--- config.mk ---
export PLATFORM = ihp-sg13g2
export DESIGN_NAME = mode_sweeper_flat
export DESIGN_NICKNAME = d
export VERILOG_FILES = /design/src/rtl/mode_sweeper_pkg.sv /design/src/rtl/mode_sweeper_if.sv /design/src/rtl/mode_sweeper_sweep_timer.sv /design/src/rtl/mode_sweeper.sv /design/src/flat_wrapper.sv
export SDC_FILE = /design/constraint.sdc
export NUM_CORES = 1
export LEC_CHECK = 0
export BUFFER_PORTS_ARGS = -buffer_cell sg13g2_buf_2
export CAP_MARGIN = 40
export CORE_MARGIN = 25
export CORE_UTILIZATION = 48
export DETAILED_ROUTE_END_ITERATION = 12
export MAX_ROUTING_LAYER = Metal4
export PLACE_DENSITY = 0.87
export SYNTH_ARGS = -nofsm -noshare
export SYNTH_HDL_FRONTEND = slang
export SYNTH_SLANG_ARGS = --single-unit
--- constraint.sdc ---
create_clock -name clk -period 1.6 [get_ports clk]
set_clock_uncertainty 0.1 [all_clocks]
set_input_delay 0 -clock clk [delete_from_list [all_inputs] [get_ports clk]]
set_output_delay 0 -clock clk [all_outputs]
set_load 0.03 [all_outputs]
--- src/rtl/mode_sweeper_pkg.sv ---
// mode_sweeper_pkg: shared state encodings, result flag indices and counter widths
package mode_sweeper_pkg;
    localparam int W_RECV = 60;
    localparam int W_ERR = 64;
    localparam int F_ERR = 0;
    localparam int F_TIMEOUT = 1;
    typedef enum logic [2:0] {
        S_IDLE, S_SETTLE, S_CLEAR, S_WAIT_INIT, S_DWELL, S_REPORT, S_NEXT, S_FINISH
    } state_t;
    function automatic int max3(input int a, input int b, input int c);
        return (a > b) ? ((a > c) ? a : c) : ((b > c) ? b : c);
    endfunction
endpackage

--- src/rtl/mode_sweeper_if.sv ---
// mode_sweeper_if: sweep control, stimulus-block link and result handshake
interface mode_sweeper_if #(
    parameter int W_DWELL = 16,
    parameter int W_SETTLE = 8
);
    import mode_sweeper_pkg::*;
    logic start, abort, sub_sweep, phy_init, res_ready;
    logic [7:0] first_mode, last_mode;
    logic [W_DWELL-1:0] dwell;
    logic [W_SETTLE-1:0] settle;
    logic [W_RECV-1:0] recv_cnt;
    logic [W_ERR-1:0] err_cnt;
    logic [7:0] main_mode, sub_mode;
    logic clr, busy, done, aborted, cfg_err, res_valid, res_sub;
    logic [7:0] res_mode;
    logic [1:0] res_flags;
    logic [W_RECV-1:0] res_recv;
    logic [W_ERR-1:0] res_err;
    modport slave (
        input start, abort, sub_sweep, phy_init, res_ready, first_mode, last_mode,
        input dwell, settle, recv_cnt, err_cnt,
        output main_mode, sub_mode, clr, busy, done, aborted, cfg_err,
        output res_valid, res_sub, res_mode, res_flags, res_recv, res_err
    );
    modport master (
        output start, abort, sub_sweep, phy_init, res_ready, first_mode, last_mode,
        output dwell, settle, recv_cnt, err_cnt,
        input main_mode, sub_mode, clr, busy, done, aborted, cfg_err,
        input res_valid, res_sub, res_mode, res_flags, res_recv, res_err
    );
endinterface

--- src/rtl/mode_sweeper_sweep_timer.sv ---
// sweep_timer: loadable down-counter that stops at zero and flags it
module sweep_timer #(
    parameter int W = 16
) (
    input  logic         clk,
    input  logic         rst,
    input  logic         load_i,
    input  logic [W-1:0] val_i,
    output logic         zero_o
);
    logic [W-1:0] cnt_q;
    always_ff @(posedge clk) begin
        if (rst) cnt_q <= '0;
        else if (load_i) cnt_q <= val_i;
        else if (cnt_q != '0) cnt_q <= cnt_q - 1'b1;
    end
    assign zero_o = cnt_q == '0;
endmodule

--- src/rtl/mode_sweeper.sv ---
// mode_sweeper: steps MAIN_MODE/SUB_MODE over a range, measuring and reporting each step
module mode_sweeper #(
    parameter int W_DWELL = 16,
    parameter int W_SETTLE = 8,
    parameter int W_TIMEOUT = 10
) (
    input logic clk,
    input logic rst,
    mode_sweeper_if.slave bus
);
    import mode_sweeper_pkg::*;
    localparam int TW = max3(W_DWELL, W_SETTLE, W_TIMEOUT);
    // WAIT_INIT is entered one cycle after the load, so REPORT lands 2^W_TIMEOUT cycles after CLEAR
    localparam logic [TW-1:0] T_LOAD = TW'((1 << W_TIMEOUT) - 2);
    state_t state_q;
    logic [7:0] cur_mode_q, last_q, res_mode_q;
    logic cur_sub_q, sub_sweep_q, aborted_q, cfg_err_q, res_sub_q;
    logic [W_DWELL-1:0] dwell_q;
    logic [W_SETTLE-1:0] settle_q;
    logic [1:0] res_flags_q;
    logic [W_RECV-1:0] res_recv_q;
    logic [W_ERR-1:0] res_err_q;
    logic in_sweep, timed_out, capture, tmr_load, tmr_zero;
    logic [TW-1:0] tmr_val, dwell_m1;
    always_comb begin
        in_sweep = state_q != S_IDLE && state_q != S_FINISH;
        timed_out = state_q == S_WAIT_INIT && !bus.phy_init && tmr_zero;
        capture = timed_out || (state_q == S_DWELL && tmr_zero);
        tmr_load = !(state_q inside {S_SETTLE, S_WAIT_INIT, S_DWELL}) || (state_q == S_WAIT_INIT && bus.phy_init);
        dwell_m1 = (dwell_q == '0) ? '0 : TW'(dwell_q) - TW'(1);
        tmr_val = state_q == S_IDLE ? TW'(bus.settle) :
                  state_q == S_CLEAR ? T_LOAD :
                  state_q == S_WAIT_INIT ? dwell_m1 : TW'(settle_q);
    end
    sweep_timer #(.W(TW)) u_timer (
        .clk(clk),
        .rst(rst),
        .load_i(tmr_load),
        .val_i(tmr_val),
        .zero_o(tmr_zero)
    );
    always_ff @(posedge clk) begin
        if (rst) begin
            state_q <= S_IDLE;
            cur_mode_q <= '0;
            last_q <= '0;
            cur_sub_q <= 1'b0;
            sub_sweep_q <= 1'b0;
            dwell_q <= '0;
            settle_q <= '0;
            aborted_q <= 1'b0;
            cfg_err_q <= 1'b0;
            res_mode_q <= '0;
            res_sub_q <= 1'b0;
            res_flags_q <= '0;
            res_recv_q <= '0;
            res_err_q <= '0;
        end else if (in_sweep && bus.abort) begin
            state_q <= S_FINISH;
            aborted_q <= 1'b1;
        end else begin
            case (state_q)
                S_IDLE: if (bus.start) begin
                    cur_mode_q <= bus.first_mode;
                    last_q <= bus.last_mode;
                    cur_sub_q <= 1'b0;
                    sub_sweep_q <= bus.sub_sweep;
                    dwell_q <= bus.dwell;
                    settle_q <= bus.settle;
                    aborted_q <= 1'b0;
                    cfg_err_q <= bus.first_mode > bus.last_mode;
                    state_q <= (bus.first_mode > bus.last_mode) ? S_FINISH : S_SETTLE;
                end
                S_SETTLE: if (tmr_zero) state_q <= S_CLEAR;
                S_CLEAR: state_q <= S_WAIT_INIT;
                S_WAIT_INIT: state_q <= bus.phy_init ? S_DWELL : (tmr_zero ? S_REPORT : S_WAIT_INIT);
                S_DWELL: if (tmr_zero) state_q <= S_REPORT;
                S_REPORT: if (bus.res_ready) state_q <= S_NEXT;
                S_NEXT: if (sub_sweep_q && !cur_sub_q) begin
                    cur_sub_q <= 1'b1;
                    state_q <= S_SETTLE;
                end else if (cur_mode_q == last_q) begin
                    state_q <= S_FINISH;
                end else begin
                    cur_mode_q <= cur_mode_q + 8'd1;
                    cur_sub_q <= 1'b0;
                    state_q <= S_SETTLE;
                end
                default: state_q <= S_IDLE;
            endcase
            if (capture) begin
                res_mode_q <= cur_mode_q;
                res_sub_q <= cur_sub_q;
                res_recv_q <= bus.recv_cnt;
                res_err_q <= bus.err_cnt;
                res_flags_q[F_TIMEOUT] <= timed_out;
                res_flags_q[F_ERR] <= bus.err_cnt != '0;
            end
        end
    end
    assign bus.main_mode = in_sweep ? cur_mode_q : 8'd0;
    assign bus.sub_mode = in_sweep ? {7'b0, cur_sub_q} : 8'd0;
    assign bus.clr = state_q == S_CLEAR;
    assign bus.busy = state_q != S_IDLE;
    assign bus.done = state_q == S_FINISH;
    assign bus.aborted = state_q == S_FINISH && aborted_q;
    assign bus.cfg_err = state_q == S_FINISH && cfg_err_q;
    assign bus.res_valid = state_q == S_REPORT;
    assign bus.res_mode = res_mode_q;
    assign bus.res_sub = res_sub_q;
    assign bus.res_flags = res_flags_q;
    assign bus.res_recv = res_recv_q;
    assign bus.res_err = res_err_q;
endmodule

--- src/flat_wrapper.sv ---
// flat-port wrapper written by rule: the top's interface ports become plain ports
module mode_sweeper_flat import mode_sweeper_pkg::*;
#(
    parameter int W_DWELL = 16,
    parameter int W_SETTLE = 8,
    parameter int W_TIMEOUT = 10
)
  (clk, rst, bus_start, bus_abort, bus_sub_sweep, bus_phy_init, bus_res_ready, bus_first_mode, bus_last_mode, bus_dwell, bus_settle, bus_recv_cnt, bus_err_cnt, bus_main_mode, bus_sub_mode, bus_clr, bus_busy, bus_done, bus_aborted, bus_cfg_err, bus_res_valid, bus_res_sub, bus_res_mode, bus_res_flags, bus_res_recv, bus_res_err);
  mode_sweeper_if #(.W_DWELL(W_DWELL), .W_SETTLE(W_SETTLE)) bus_i ();
  input logic clk;
  input logic rst;
  input wire logic [$bits(bus_i.start)-1:0] bus_start;
  input wire logic [$bits(bus_i.abort)-1:0] bus_abort;
  input wire logic [$bits(bus_i.sub_sweep)-1:0] bus_sub_sweep;
  input wire logic [$bits(bus_i.phy_init)-1:0] bus_phy_init;
  input wire logic [$bits(bus_i.res_ready)-1:0] bus_res_ready;
  input wire logic [$bits(bus_i.first_mode)-1:0] bus_first_mode;
  input wire logic [$bits(bus_i.last_mode)-1:0] bus_last_mode;
  input wire logic [$bits(bus_i.dwell)-1:0] bus_dwell;
  input wire logic [$bits(bus_i.settle)-1:0] bus_settle;
  input wire logic [$bits(bus_i.recv_cnt)-1:0] bus_recv_cnt;
  input wire logic [$bits(bus_i.err_cnt)-1:0] bus_err_cnt;
  output wire logic [$bits(bus_i.main_mode)-1:0] bus_main_mode;
  output wire logic [$bits(bus_i.sub_mode)-1:0] bus_sub_mode;
  output wire logic [$bits(bus_i.clr)-1:0] bus_clr;
  output wire logic [$bits(bus_i.busy)-1:0] bus_busy;
  output wire logic [$bits(bus_i.done)-1:0] bus_done;
  output wire logic [$bits(bus_i.aborted)-1:0] bus_aborted;
  output wire logic [$bits(bus_i.cfg_err)-1:0] bus_cfg_err;
  output wire logic [$bits(bus_i.res_valid)-1:0] bus_res_valid;
  output wire logic [$bits(bus_i.res_sub)-1:0] bus_res_sub;
  output wire logic [$bits(bus_i.res_mode)-1:0] bus_res_mode;
  output wire logic [$bits(bus_i.res_flags)-1:0] bus_res_flags;
  output wire logic [$bits(bus_i.res_recv)-1:0] bus_res_recv;
  output wire logic [$bits(bus_i.res_err)-1:0] bus_res_err;
  assign bus_i.start = bus_start;
  assign bus_i.abort = bus_abort;
  assign bus_i.sub_sweep = bus_sub_sweep;
  assign bus_i.phy_init = bus_phy_init;
  assign bus_i.res_ready = bus_res_ready;
  assign bus_i.first_mode = bus_first_mode;
  assign bus_i.last_mode = bus_last_mode;
  assign bus_i.dwell = bus_dwell;
  assign bus_i.settle = bus_settle;
  assign bus_i.recv_cnt = bus_recv_cnt;
  assign bus_i.err_cnt = bus_err_cnt;
  assign bus_main_mode = bus_i.main_mode;
  assign bus_sub_mode = bus_i.sub_mode;
  assign bus_clr = bus_i.clr;
  assign bus_busy = bus_i.busy;
  assign bus_done = bus_i.done;
  assign bus_aborted = bus_i.aborted;
  assign bus_cfg_err = bus_i.cfg_err;
  assign bus_res_valid = bus_i.res_valid;
  assign bus_res_sub = bus_i.res_sub;
  assign bus_res_mode = bus_i.res_mode;
  assign bus_res_flags = bus_i.res_flags;
  assign bus_res_recv = bus_i.res_recv;
  assign bus_res_err = bus_i.res_err;
  mode_sweeper #(.W_DWELL(W_DWELL), .W_SETTLE(W_SETTLE), .W_TIMEOUT(W_TIMEOUT)) u_core (.clk(clk), .rst(rst), .bus(bus_i));
endmodule
### Yosys cells after proc, flatten, opt, wreduce, memory -nomap -nowiden

Cells that the tools add are included.

* register bits: 198
* word-level logic and storage cells: 97

* add/sub/neg operators: 3
* $lt $le $gt $ge: 1
* equal/unequal tests: 17
* multiplexer cells: 29
* bitwise logic cells: 1
* reduce and logical (&&, ||, !) cells: 31

Operators by type and width (number)
* 16-bit 2-to-1 mux: 6
* 64-bit nonzero test: 1
* 16-bit logical NOT: 2
* 8-bit 2-to-1 mux: 4
* 16-bit by 1-bit subtractor with 16-bit output (second input constant): 2
* 3-bit 2-to-1 mux: 10
* 3-bit case mux with 7 select lines: 1
* 8-bit case mux with 2 select lines: 1
* 16-bit nonzero test: 1
* 3-bit equality test (second input constant): 4
* 3-bit by 2-bit != test with 1-bit output (second input constant): 4
* 1-bit logical AND: 9
* 8-bit by 1-bit adder with 8-bit output (second input constant): 1
* 8-bit equality test: 1
* 8-bit > comparator: 1
* 4-bit AND reduction: 2
* 2-bit nonzero test: 4
* 3-bit by 2-bit equality test with 1-bit output (second input constant): 2
* 1-bit 2-to-1 mux: 6
* 2-bit != test (second input constant): 3
* 3-bit != test (second input constant): 2
* 3-bit nonzero test: 2
* 5-bit AND reduction: 1
* 2-bit AND reduction: 2
* other kinds (7): 10

### Depth between registers and ports, before layout

Gate-level depths: netlist (run 1).

* word-level depth: 6
* depth in mapped cells: 10

### Cells and area by module

Synthesis (run 1) repeated with hierarchy kept, for this count alone.

* cells, all modules: 1157
* area total of the unflattened synthesis: 18105.6 um^2

Modules (own cells, without submodules)
* mode_sweeper: instances 1, cells an instance 1056, area each 16483.6 um^2, sequential area each 8916.0 um^2
* sweep_timer: instances 1, cells an instance 101, area each 1621.9 um^2, sequential area each 783.8 um^2

### Least setup slack after synthesis (run 1)

Ideal clock, no wire load.

* kind: register -> register
* start point: register u_core.u_timer.cnt_q[0]
* end point: register u_core.res_mode_q[5], in the netlist u_core.bus.res_mode[5]
* data arrival time: 1.305 ns
* setup slack: 0.069 ns
* cell stages (with the launch flop): 11
* buffers on the path: 4
* period minus slack after synthesis: 1.531 ns
* path through: dfrbpq_1 or4_1 buf_1 nor4_2 and2_1 and3_2 buf_8 buf_8 buf_8 nand2_1 a21oi_1

* longest elaborated chain between the ends: 4
* elaborated cells between the ends (all ways): 5
* classes of those cells: reduce/logical (5)

RTL lines
* from (decl): line mode_sweeper_sweep_timer.sv:11 `logic [W-1:0] cnt_q;`
* from (signal assigned): line mode_sweeper_sweep_timer.sv:14 `else if (load_i) cnt_q <= val_i;`
* from (signal assigned): line mode_sweeper_sweep_timer.sv:15 `else if (cnt_q != '0) cnt_q <= cnt_q - 1'b1;`
* 16-bit logical NOT (*): line mode_sweeper_sweep_timer.sv:17 `assign zero_o = cnt_q == '0;`
* 1-bit logical AND (on tied branches): line mode_sweeper.sv:27, mode_sweeper.sv:28
* 1-bit logical OR (*): line mode_sweeper.sv:28 `capture = timed_out || (state_q == S_DWELL && tmr_zero);`
* 2-bit AND reduction (no line) (*)
* to (signal assigned): line mode_sweeper.sv:92 `res_mode_q <= cur_mode_q;`
* to (decl): line mode_sweeper.sv:16 `logic [7:0] cur_mode_q, last_q, res_mode_q;`

Mark *: on every way between the ends. The rest lies on a longest branch, timed or not.
A chain may end at the register's enable or synchronous reset.

### Worst setup path in the final report (run 1)

* start point: register u_core.dwell_q[2]
* end point: register u_core.u_timer.cnt_q[9]

* longest elaborated chain between the ends: 6
* elaborated cells between the ends (all ways): 7
* classes of those cells: add/sub (1); mux (5); reduce/logical (1)

RTL lines
* from (decl): line mode_sweeper.sv:18 `logic [W_DWELL-1:0] dwell_q;`
* from (signal assigned): line mode_sweeper.sv:68 `dwell_q <= bus.dwell;`
* 16-bit by 1-bit subtractor with 16-bit output or 16-bit logical NOT (tied branches): line mode_sweeper.sv:30 `dwell_m1 = (dwell_q == '0) ? '0 : TW'(dwell_q) - TW'(1);`
* 16-bit 2-to-1 mux (*): line mode_sweeper.sv:30
* 16-bit 2-to-1 mux (*): line mode_sweeper.sv:33 `state_q == S_WAIT_INIT ? dwell_m1 : TW'(settle_q);`
* 16-bit 2-to-1 mux (*): line mode_sweeper.sv:32 `state_q == S_CLEAR ? T_LOAD :`
* 16-bit 2-to-1 mux (*): line mode_sweeper.sv:31 `tmr_val = state_q == S_IDLE ? TW'(bus.settle) :`
* 16-bit 2-to-1 mux (*): line mode_sweeper_sweep_timer.sv:14

Marked as above.

==> results.cfg, run 1 <==
[finish]
area_growth_pct = 64.5
diodes = 0
stdcell_count = 1976
fin_util_pct = 81.2
regArea_um2 = 9700
drive_gt1_share_pct = 36.3
multi_input_area_um2 = 8350
layout.nets = 2143
fillerInstances = 1200

[routing]
ant_nets = 0
drt-total-wl_um = 69500
drt_iter0_drc = 1419
wl_metal2_um = 35100
wl_metal4_um = 8680
wl_per_cell_um = 35.2
vias = 12200
dr.pass1.iters = 5
wl_metal3_um = 25800
vias_per_cell = 6.19
route.detailed.drc = 0

[yosys]
yosys-top-cells-count = nand2_1 (359), a21oi_1 (200), dfrbpq_1 (198), buf_1 (57), o21ai_1 (47)
ys_warn_count = 1
ys_seq_elements = 198
ys_seq_area_share_pct = 53.9
yosys_most_used_dff = dfrbpq_1
yosys.area.top_type = dfrbpq_1
synth_area_um2 = 18000
yosysUniqueCellTypes = 33
synth_top_area_share_pct = 53.9
yosys.area_share.simple_pct = 23.4
synth_mux_area_share_pct = 0
synth_xor_area_share_pct = 2.18
synth_most_common_cell = nand2_1
synthCells = 1141
synth_comb_area_leader = simple AND/OR/NAND/NOR gates
synth_area_leaders = dfrbpq_1 (54%), nand2_1 (14%), a21oi_1 (10%), o21ai_1 (2.4%), buf_1 (2.3%)
synth_compound_area_share_pct = 14.5
syn_area_per_cell_um2 = 15.8

[worst_setup_path]
worstPathArrival_ns = 1.82
cp_max_fo = 6
worstSetupEndpointType = flop
required_ns = 1.74
start_kind = flop
rrSetupSlack_ns = -0.08
critPathKind = flop to flop

[placed_design]
io_buffers = 320
place_inst = 1724
dp_hpwl_um = 40700
place_congestion = 0.769
pre_cts_ws_ns = -0.0567

[sta]
rsz0062_at_grt = yes
worst_pin_slew_ns = 0.285
min_period_ns = 1.68
drv_fanout = 1
fmax_mhz = 596
final-hold-violation-count = 0
setup_ws_ns = -0.0791
post-route-period-util_pct = 105
finalSetupViolations = 5
max_slew_margin_pct = 88.6
finalMaxSlewViolations = 0

[floorplan]
nWellTaps = 0
dieHeight_um = 244
start_util_pct = 49.4
die_area_um2 = 59400
core-area_um2 = 36500
pin_count = 328
row_count = 50
fp.dieW_um = 244

[power_and_ir_drop]
pwr-share-seq_pct = 46.4
p_int_mw = 12.2
ir_worst_vdd_uv = 16300
power_frac_comb_pct = 25.3
switching_share_pct = 25.9
p_clk_share_pct = 28.3
p_switching_mw = 4.26
power_density_nw_per_um2 = 555
p_leak_nw = 743

[flow_run]
cap_violations = 0

[global_route]
grt_overflow = 0
antenna_found_initial = 0
grt_pass1_wl_um = 89400
grt_max_degree = 17
grt.total_usage_pct = 18.5
grt_pass1_vias = 11500

[cts]
cts_sinks = 198
path_clk_slew_ns = 0.03
cts_buffers = 49
cts_root_buf = buf_8
clockBufferDepth = 3
clk_latency_ns = 0.37
ctsHtreeMaxLevel = 5
cts_tree = done

[outcome]
violations = fanout limit, setup timing
outcome = finished with violations

[hold_path]
holdCritPathClass = primary input to flop
[worst paths after layout]
check	endpoint	depth (start not counted)	start
worst max-delay path	u_core.u_timer.cnt_q[9]$_SDFFE_PP0P_	9	u_core.dwell_q[2]$_SDFFE_PP0P_
worst min register to register	u_core.bus.res_err[49]$_SDFFE_PP0P_	2	u_core.bus.res_err[49]$_SDFFE_PP0P_
worst max register to register	u_core.u_timer.cnt_q[9]$_SDFFE_PP0P_	9	u_core.dwell_q[2]$_SDFFE_PP0P_
worst min-delay path	u_core.dwell_q[11]$_SDFFE_PP0P_	4	bus_dwell[11]
[state kept, by name, indices dropped and copies added, names as in the netlist]
name and flops:
u_core.cur_sub_q 1, u_core.bus.res_flags 2, u_core.bus.res_err 64, u_core.dwell_q 16, u_core.settle_q 8, u_core.bus.res_recv 60
u_core.last_q 8, u_core.bus.res_mode 8, u_core.cur_mode_q 8, u_core.bus.res_sub 1, u_core.sub_sweep_q 1, u_core.aborted_q 1
u_core.state_q 3, u_core.u_timer.cnt_q 16, u_core.cfg_err_q 1
[worst max-delay path: stages, from the launching register on]
cell      delay (ns)
dfrbpq_1        0.17
or4_1           0.23
nand3b_1        0.12
buf_2           0.12
nor4_2          0.15
nor2b_2         0.18
a21oi_2         0.13
buf_2           0.12
a22oi_1         0.13
a21oi_1         0.09
[logic make-up after synthesis]
family,Yosys count
AO/OA/AOI/OAI,278
XOR/XNOR,27
buffers and inverters,110
flip-flops,198
other,2
AND/OR/NAND/NOR,526
[stage by stage]
stage	power, mW	hold WS (ns)	setup TNS [ns]	area (um^2)
floorplan	9.73	-0.0176	0	19500
global placement	10.7	0.0691	-0.103	22600
detailed placement	10.8	0.0736	-1.95	22600
CTS	15.6	0.0468	0	27100
global route	16.9	0.0676	-4.93	29600
finish	16.4	0.0874	-0.140	29600
[routing by layer]
layer	global-route usage, %	part of all wire [%]
Metal5	-	0
Metal4	1.54	12
Metal3	18.6	37
Metal2	35.2	50
[layout make-up]
cell class / instances / area share [%]
repair buffers: 671 / 28.5
clock buffers: 49 / 5.08
inverters: 16 / 0.300
flip-flops and latches: 198 / 32.8
multi-input cells: 831 / 28.2
tie cells: 205 / 5.03
clock inverters: 6 / 0.110
[placed cells by master (no fill, tap or decap), types with 17 or more instances in the layout]
cell / Yosys / final
tiehi: 1 / 198
nor3_1: 22 / 19
inv_1: 16 / 21
dfrbpq_1: 198 / 196
nand2_2: 0 / 148
a22oi_1: 19 / 19
and2_1: 18 / 17
a21oi_1: 200 / 100
a21oi_2: 2 / 102
o21ai_1: 47 / 47
buf_2: 12 / 342
dlygate4sd3_1: 0 / 171
buf_16: 0 / 39
nor4_1: 21 / 19
nand2_1: 359 / 211
nor2_1: 37 / 37
buf_1: 57 / 100
buf_8: 10 / 62
[timing repair]
action                                  4_1_cts  5_1_grt
hold buffers                                171        0
setup buffers                                10       19
endpoints found under the setup margin      108      166
resized for setup                            21      390
hold endpoints to repair                    184        0
pin swaps                                     5      114
[power by group through the flow]
stage	clock [mW]	combinational [mW]	sequential, mW
4_1_cts	4.55	3.47	7.58
3_5_place_dp	0	3.14	7.64
6_report	4.65	4.16	7.62
5_1_grt	4.85	4.44	7.64
2_1_floorplan	0	2.06	7.68
3_3_place_gp	0	3.03	7.62
Power figures use the tool's default switching activity.
==> inputs of run 2 (changes only) <==
--- a/config.mk
+++ b/config.mk
@@ -14,4 +14,5 @@
 export PLACE_DENSITY = 0.87
 export SYNTH_ARGS = -nofsm -noshare
 export SYNTH_HDL_FRONTEND = slang
+export SYNTH_HIERARCHICAL = 1
 export SYNTH_SLANG_ARGS = --single-unit
==> run 2 against run 1 <==
Against the previous run: the run still ends with fanout limit, setup timing unresolved; non-clock buffer count is 4 higher; largest cell class unchanged; area after synthesis increased by 0.59%; critical endpoint is now u_core/bus.res_err[21]$_SDFFE_PP0P_; power up 0.75%; largest power group unchanged; setup slack improved by 0.015 ns; sequential share of layout area grew 0.91 points; count of clock-buffer cells in the layout unchanged; cell count up 0.86%; sequential power is 0.5% higher; combinational power about the same.
==> results.cfg, run 2 <==
[outcome]
outcome = finished with violations
violations = fanout limit, setup timing

[floorplan]
nWellTaps = 0
fp.dieW_um = 244
start_util_pct = 49.5
dieHeight_um = 244
pin_count = 328
row_count = 50
core-area_um2 = 36600
die_area_um2 = 59600

[global_route]
grt_max_degree = 17
grt_pass1_vias = 11800
grt_pass1_wl_um = 94000
grt_overflow = 0
grt.total_usage_pct = 19.4
antenna_found_initial = 0

[sta]
final-hold-violation-count = 0
worst_pin_slew_ns = 0.370
fmax_mhz = 601
finalSetupViolations = 4
setup_ws_ns = -0.0644
max_slew_margin_pct = 85.2
finalMaxSlewViolations = 0
fin_hold_ws_ns = 0.0740
min_period_ns = 1.66
drv_fanout = 1
setup_tns_ns = -0.106
rsz0062_at_grt = yes
post-route-period-util_pct = 104

[worst_setup_path]
cp_slowest_stage_delay_ns = 0.19
cp_max_fo = 5
rrSetupSlack_ns = -0.06
critPathKind = flop to flop
worstSetupStartpoint = u_core/u_timer/cnt_q[2]$_SDFFE_PP0P_
path_depth = 10
start_kind = flop
r2r-start = u_core/u_timer/cnt_q[2]$_SDFFE_PP0P_
cp_top_family = simple AND/OR/NAND/NOR gates
path_cells = nor4_2, nand3_1, nor2_2, nand2_2, a21o_2, buf_8, buf_16, buf_2, nand2_1, a21oi_1
r2r_end = u_core/bus.res_err[21]$_SDFFE_PP0P_
required_ns = 1.73
worstPathArrival_ns = 1.80
worstSetupEndpointType = flop
critPathBufInv = 3
reg2regPathDepth = 10
crit_slowest_cell = dfrbpq_2

[cts]
ctsHtreeMaxLevel = 5
cts_root_buf = buf_8
cts_sinks = 198
cts_tree = done
cts_buffers = 49
path_clk_slew_ns = 0.03
clockBufferDepth = 3
clk_latency_ns = 0.38

[yosys]
synth_area_um2 = 18100
ys_seq_area_share_pct = 53.6
yosys-top-cells-count = nand2_1 (348), dfrbpq_1 (198), a21oi_1 (194), buf_1 (53), nor2_1 (46)
syn_area_per_cell_um2 = 15.6
yosysUniqueCellTypes = 33
ys_warn_count = 5
synth_most_common_cell = nand2_1
yosys_most_used_dff = dfrbpq_1
synth_top_area_share_pct = 53.6
ys_seq_elements = 198
yosys.area.top_type = dfrbpq_1
synth_area_leaders = dfrbpq_1 (54%), nand2_1 (14%), a21oi_1 (9.7%), buf_1 (2.1%), o21ai_1 (1.9%)
synthCells = 1157

[finish]
diodes = 0
layout.nets = 2160
layout_common_cells = buf_2 (343), nand2_1 (302), tiehi (198)
area_growth_pct = 59.1
drive_gt1_share_pct = 27.9
fin_util_pct = 78.8
stdcell_count = 1993
layout_commonest_cell = buf_2
largest_register_ffs = 64

[routing]
dr.pass1.iters = 6
drt_iter0_drc = 1913
ant_nets = 0
wl_per_cell_um = 36.8
wl_metal4_um = 10400
route.detailed.drc = 0
wl_metal2_um = 34500
vias = 13000
drt-total-wl_um = 73400
wl_metal3_um = 28400
vias_per_cell = 6.53

[power_and_ir_drop]
power_mw = 16.5
switching_share_pct = 26.8
p_switching_mw = 4.44
pwr-share-seq_pct = 46.3
p_int_mw = 12.1
p_leak_nw = 781
ir_worst_vdd_uv = 11500
power_density_nw_per_um2 = 574
power_frac_comb_pct = 25.3
p_clk_share_pct = 28.4

[hold_path]
min_from = bus_recv_cnt[48]
hold_end = u_core/bus.res_recv[48]$_SDFFE_PP0P_
holdCritPathClass = primary input to flop
min_path_cells = 4

[flow_run]
cap_violations = 0

[placed_design]
place_inst = 1729
dp_hpwl_um = 41500
io_buffers = 320
place_congestion = 0.780
==> run 2: cell count changes after synthesis, moves of 9 or more <==
cell      change
buf_4        -12
nor2b_1      +13
buf_2        +23
nor2_1        +9
a221oi_1     +15
a22oi_1      -10
o21ai_1      -10
nand2_1      -11
==> run 2: worst register-to-register path, stage by stage, from the launching register on <==
cell and delay (ns):
dfrbpq_2 0.19, nor4_2 0.17, nand3_1 0.15, nor2_2 0.10, nand2_2 0.09, a21o_2 0.19, buf_8 0.11, buf_16 0.08
buf_2 0.11, nand2_1 0.10, a21oi_1 0.13
==> run 2: cell families (layout without fill, tap and decap cells) <==
| group | after synthesis | count (layout) | share of synthesized area, % |
|---|---|---|---|
| AOI/OAI and AO/OA | 274 | 274 | 14.7 |
| xor gates and xnor gates | 23 | 23 | 1.84 |
| buffers and inverters | 120 | 754 | 5.49 |
| DFF | 198 | 198 | 53.6 |
| muxes | 1 | 1 | 0.100 |
| other | 3 | 205 | 0.120 |
| and+or+nand+nor | 538 | 538 | 24.1 |
==> run 2: how the worst max path moves through the flow <==
stage	endpoint	slack (ns)
after floorplan	u_core/bus.res_err[36]$_SDFFE_PP0P_	0.0005
after global placement	u_core/bus.res_recv[13]$_SDFFE_PP0P_	0.04
after detailed placement	u_core/bus.res_recv[31]$_SDFFE_PP0P_	-0.11
after CTS	u_core/bus.res_err[8]$_SDFFE_PP0P_	-0.004
after global routing	u_core/bus.res_err[21]$_SDFFE_PP0P_	-0.11
final	u_core/bus.res_err[21]$_SDFFE_PP0P_	-0.06
==> run 2: cell type report <==
class	count	area [um^2]
multi-input cells	836	7870
clock inverters	6	32.7
fillers	1242	7750
repair buffers	675	8080
clock buffers	49	1500
tie cells	205	1490
inverters	24	134
flip-flops and latches	198	9710
==> run 2: per-layer routing <==
metal | global-route usage [%] | up-vias | share of wire (%)
Metal3 | 19.7 | 1305 | 39
Metal1 | - | 5504 | -
Metal4 | 2.13 | 0 | 14
Metal5 | - | - | 0
Metal2 | 36.4 | 6198 | 47
==> run 2: power by group through the flow <==
stage                     registers, mW  clock network [mW]  logic, mW
after global routing               7.68                4.89       4.45
after detailed placement           7.67                   0       3.24
after CTS                          7.61                4.56       3.61
after floorplan                    7.70                   0       2.19
final                              7.66                4.71       4.18
after global placement             7.65                   0       3.13
==> run 2: per-stage QoR <==
stage	instance area, um^2	setup slack, ns
finish	28800	-0.0644
global route	28800	-0.111
CTS	27400	-0.00396
detailed placement	22900	-0.113
global placement	22900	0.0384
floorplan	19600	0.000492
==> run 2: timing repair <==
action                                 4_1_cts  5_1_grt
resized for setup                           10      194
setup endpoints to repair                   95      161
pin swaps                                    1       49
endpoints found under the hold margin      187        1
setup buffers                                5       25
hold buffers                               179        1
cloned                                       0        0
==> inputs of run 3 (changes only) <==
--- a/config.mk
+++ b/config.mk
@@ -16,3 +16,4 @@
 export SYNTH_HDL_FRONTEND = slang
 export SYNTH_HIERARCHICAL = 1
 export SYNTH_SLANG_ARGS = --single-unit
+export TNS_END_PERCENT = 10
==> run 3 against run 2 <==
Against the previous run: the run still ends with fanout limit, setup timing unresolved; combinational power decreased by 5.7%; clock power decreased by 1%; utilization decreased by 2.5 points; critical path depth unchanged; sequential power about the same.
==> results.cfg, run 3 (synthesis gave the netlist of run 2 again) <==
[cts]
cts_sinks = 198
cts_buffers = 49
clockBufferDepth = 3
cts_root_buf = buf_8
cts_tree = done
path_clk_slew_ns = 0.03
clk_latency_ns = 0.38
ctsHtreeMaxLevel = 5

[finish]
multi_input_area_um2 = 7580
regArea_um2 = 9710
stdcell_count = 1975
diodes = 0
largest_register_ffs = 64
layout_commonest_cell = buf_2
layout_common_cells = buf_2 (350), nand2_1 (336), tiehi (198)
drive_gt1_share_pct = 24.7
fillerInstances = 1359
area_growth_pct = 54.1
layout.nets = 2142

[sta]
fin_hold_ws_ns = 0.0740
worst_pin_slew_ns = 0.353
max_slew_margin_pct = 85.9
post-route-period-util_pct = 102
rsz0062_at_grt = yes
finalSetupViolations = 4
final-hold-violation-count = 0
finalMaxSlewViolations = 0
setup_ws_ns = -0.0265
fmax_mhz = 615
min_period_ns = 1.63
drv_fanout = 1

[floorplan]
fp.dieW_um = 244
die_area_um2 = 59600
start_util_pct = 49.5
row_count = 50
pin_count = 328
dieHeight_um = 244
nWellTaps = 0
core-area_um2 = 36600

[worst_setup_path]
cp_slowest_stage_delay_ns = 0.19
worstSetupEndpointType = flop
cp_max_fo = 6
path_cells = nor4_2, nand3_1, nor2_2, nand2_2, a21o_2, buf_8, buf_4, buf_4, nand2_1, a21oi_2
crit_path_frequent_cell = buf_4
start_kind = flop
crit_slowest_cell = dfrbpq_2
cp_top_family = simple AND/OR/NAND/NOR gates
critPathKind = flop to flop
worstPathArrival_ns = 1.78
required_ns = 1.75
critPathBufInv = 3

[routing]
vias = 12500
vias_per_cell = 6.32
ant_nets = 0
route.detailed.drc = 0
drt_iter0_drc = 1604
drt-total-wl_um = 67900
wl_per_cell_um = 34.4
dr.pass1.iters = 6

[flow_run]
cap_violations = 0

[global_route]
grt_max_degree = 17
grt_pass1_vias = 11800
grt_overflow = 0
grt.total_usage_pct = 19.4
grt_pass1_wl_um = 94000
antenna_found_initial = 0

[outcome]
outcome = finished with violations
violations = fanout limit, setup timing

[power_and_ir_drop]
power_mw = 16.2
ir_worst_vdd_uv = 12000
power_density_nw_per_um2 = 582
p_leak_nw = 806

[placed_design]
dp_hpwl_um = 41500
place_congestion = 0.780
place_inst = 1729
io_buffers = 320
pre_cts_ws_ns = -0.113

[hold_path]
holdCritPathClass = primary input to flop
==> run 3: changes by cell type in the layout (fill, tap and decap cells not counted), moves of 6 or more <==
cell,change
buf_4,+6
a21oi_2,-30
buf_2,+7
a21oi_1,+30
nand2_1,+34
buf_1,-13
nand2_2,-34
buf_16,-12
buf_8,-6
==> run 3: layout make-up <==
cell class | instances | area share (%)
multi-input combinational | 836 | 27.2
inverter | 24 | 0.475
clock inverter | 6 | 0.117
tie | 205 | 5.33
sequential | 198 | 34.8
timing repair buffer | 657 | 26.7
clock buffer | 49 | 5.39
==> run 3: repair_timing <==
action | CTS | global route
endpoints found under the setup margin | 95 | 161
endpoints found under the hold margin | 187 | 1
resized for setup | 10 | 91
setup buffers | 5 | 6
hold buffers | 179 | 1
pin swaps | 1 | 10
==> run 3: final timing paths <==
| path | cells after the start | slack (ns) | from | endpoint |
|---|---|---|---|---|
| worst max-delay path | 10 | -0.03 | u_core/u_timer/cnt_q[2]$_SDFFE_PP0P_ | u_core/bus.res_err[54]$_SDFFE_PP0P_ |
| worst min-delay path | 4 | 0.07 | bus_recv_cnt[2] | u_core/bus.res_recv[2]$_SDFFE_PP0P_ |
| worst min register to register | 2 | 0.20 | u_core/bus.res_recv[57]$_SDFFE_PP0P_ | u_core/bus.res_recv[57]$_SDFFE_PP0P_ |
| worst max register to register | 10 | -0.03 | u_core/u_timer/cnt_q[2]$_SDFFE_PP0P_ | u_core/bus.res_err[54]$_SDFFE_PP0P_ |
==> run 3: worst min-delay path, cell delays in order <==
cell	delay (ns)
dlygate4sd3_1	0.36
buf_2	0.07
nand2_1	0.03
a21oi_1	0.05
==> run 3: routing by layer <==
metal	wire length (um)	global-route usage (%)	part of all wire, %	vias to the layer above
Metal3	26700	19.7	39	1126
Metal4	8160	2.13	12	0
Metal2	33100	36.4	49	5874
Metal5	0	-	0	-
Metal1	-	-	-	5479
==> run 3: power by group <==
group / internal [mW] / total, mW / switching [mW]
logic: 1.62 / 3.94 / 2.32
registers: 7.37 / 7.65 / 0.273
clock network: 2.98 / 4.65 / 1.67
total: 12.0 / 16.2 / 4.26
==> run 3: per-stage QoR <==
step | utilization (%) | cell area (um^2) | TNS, ns
after global routing | 76.3 | 27900 | -1.97
after CTS | 75.0 | 27400 | -0.00396
after floorplan | - | 19600 | 0
after global placement | 62.6 | 22900 | 0
after detailed placement | 62.6 | 22900 | -1.04
final | 76.3 | 27900 | -0.0700
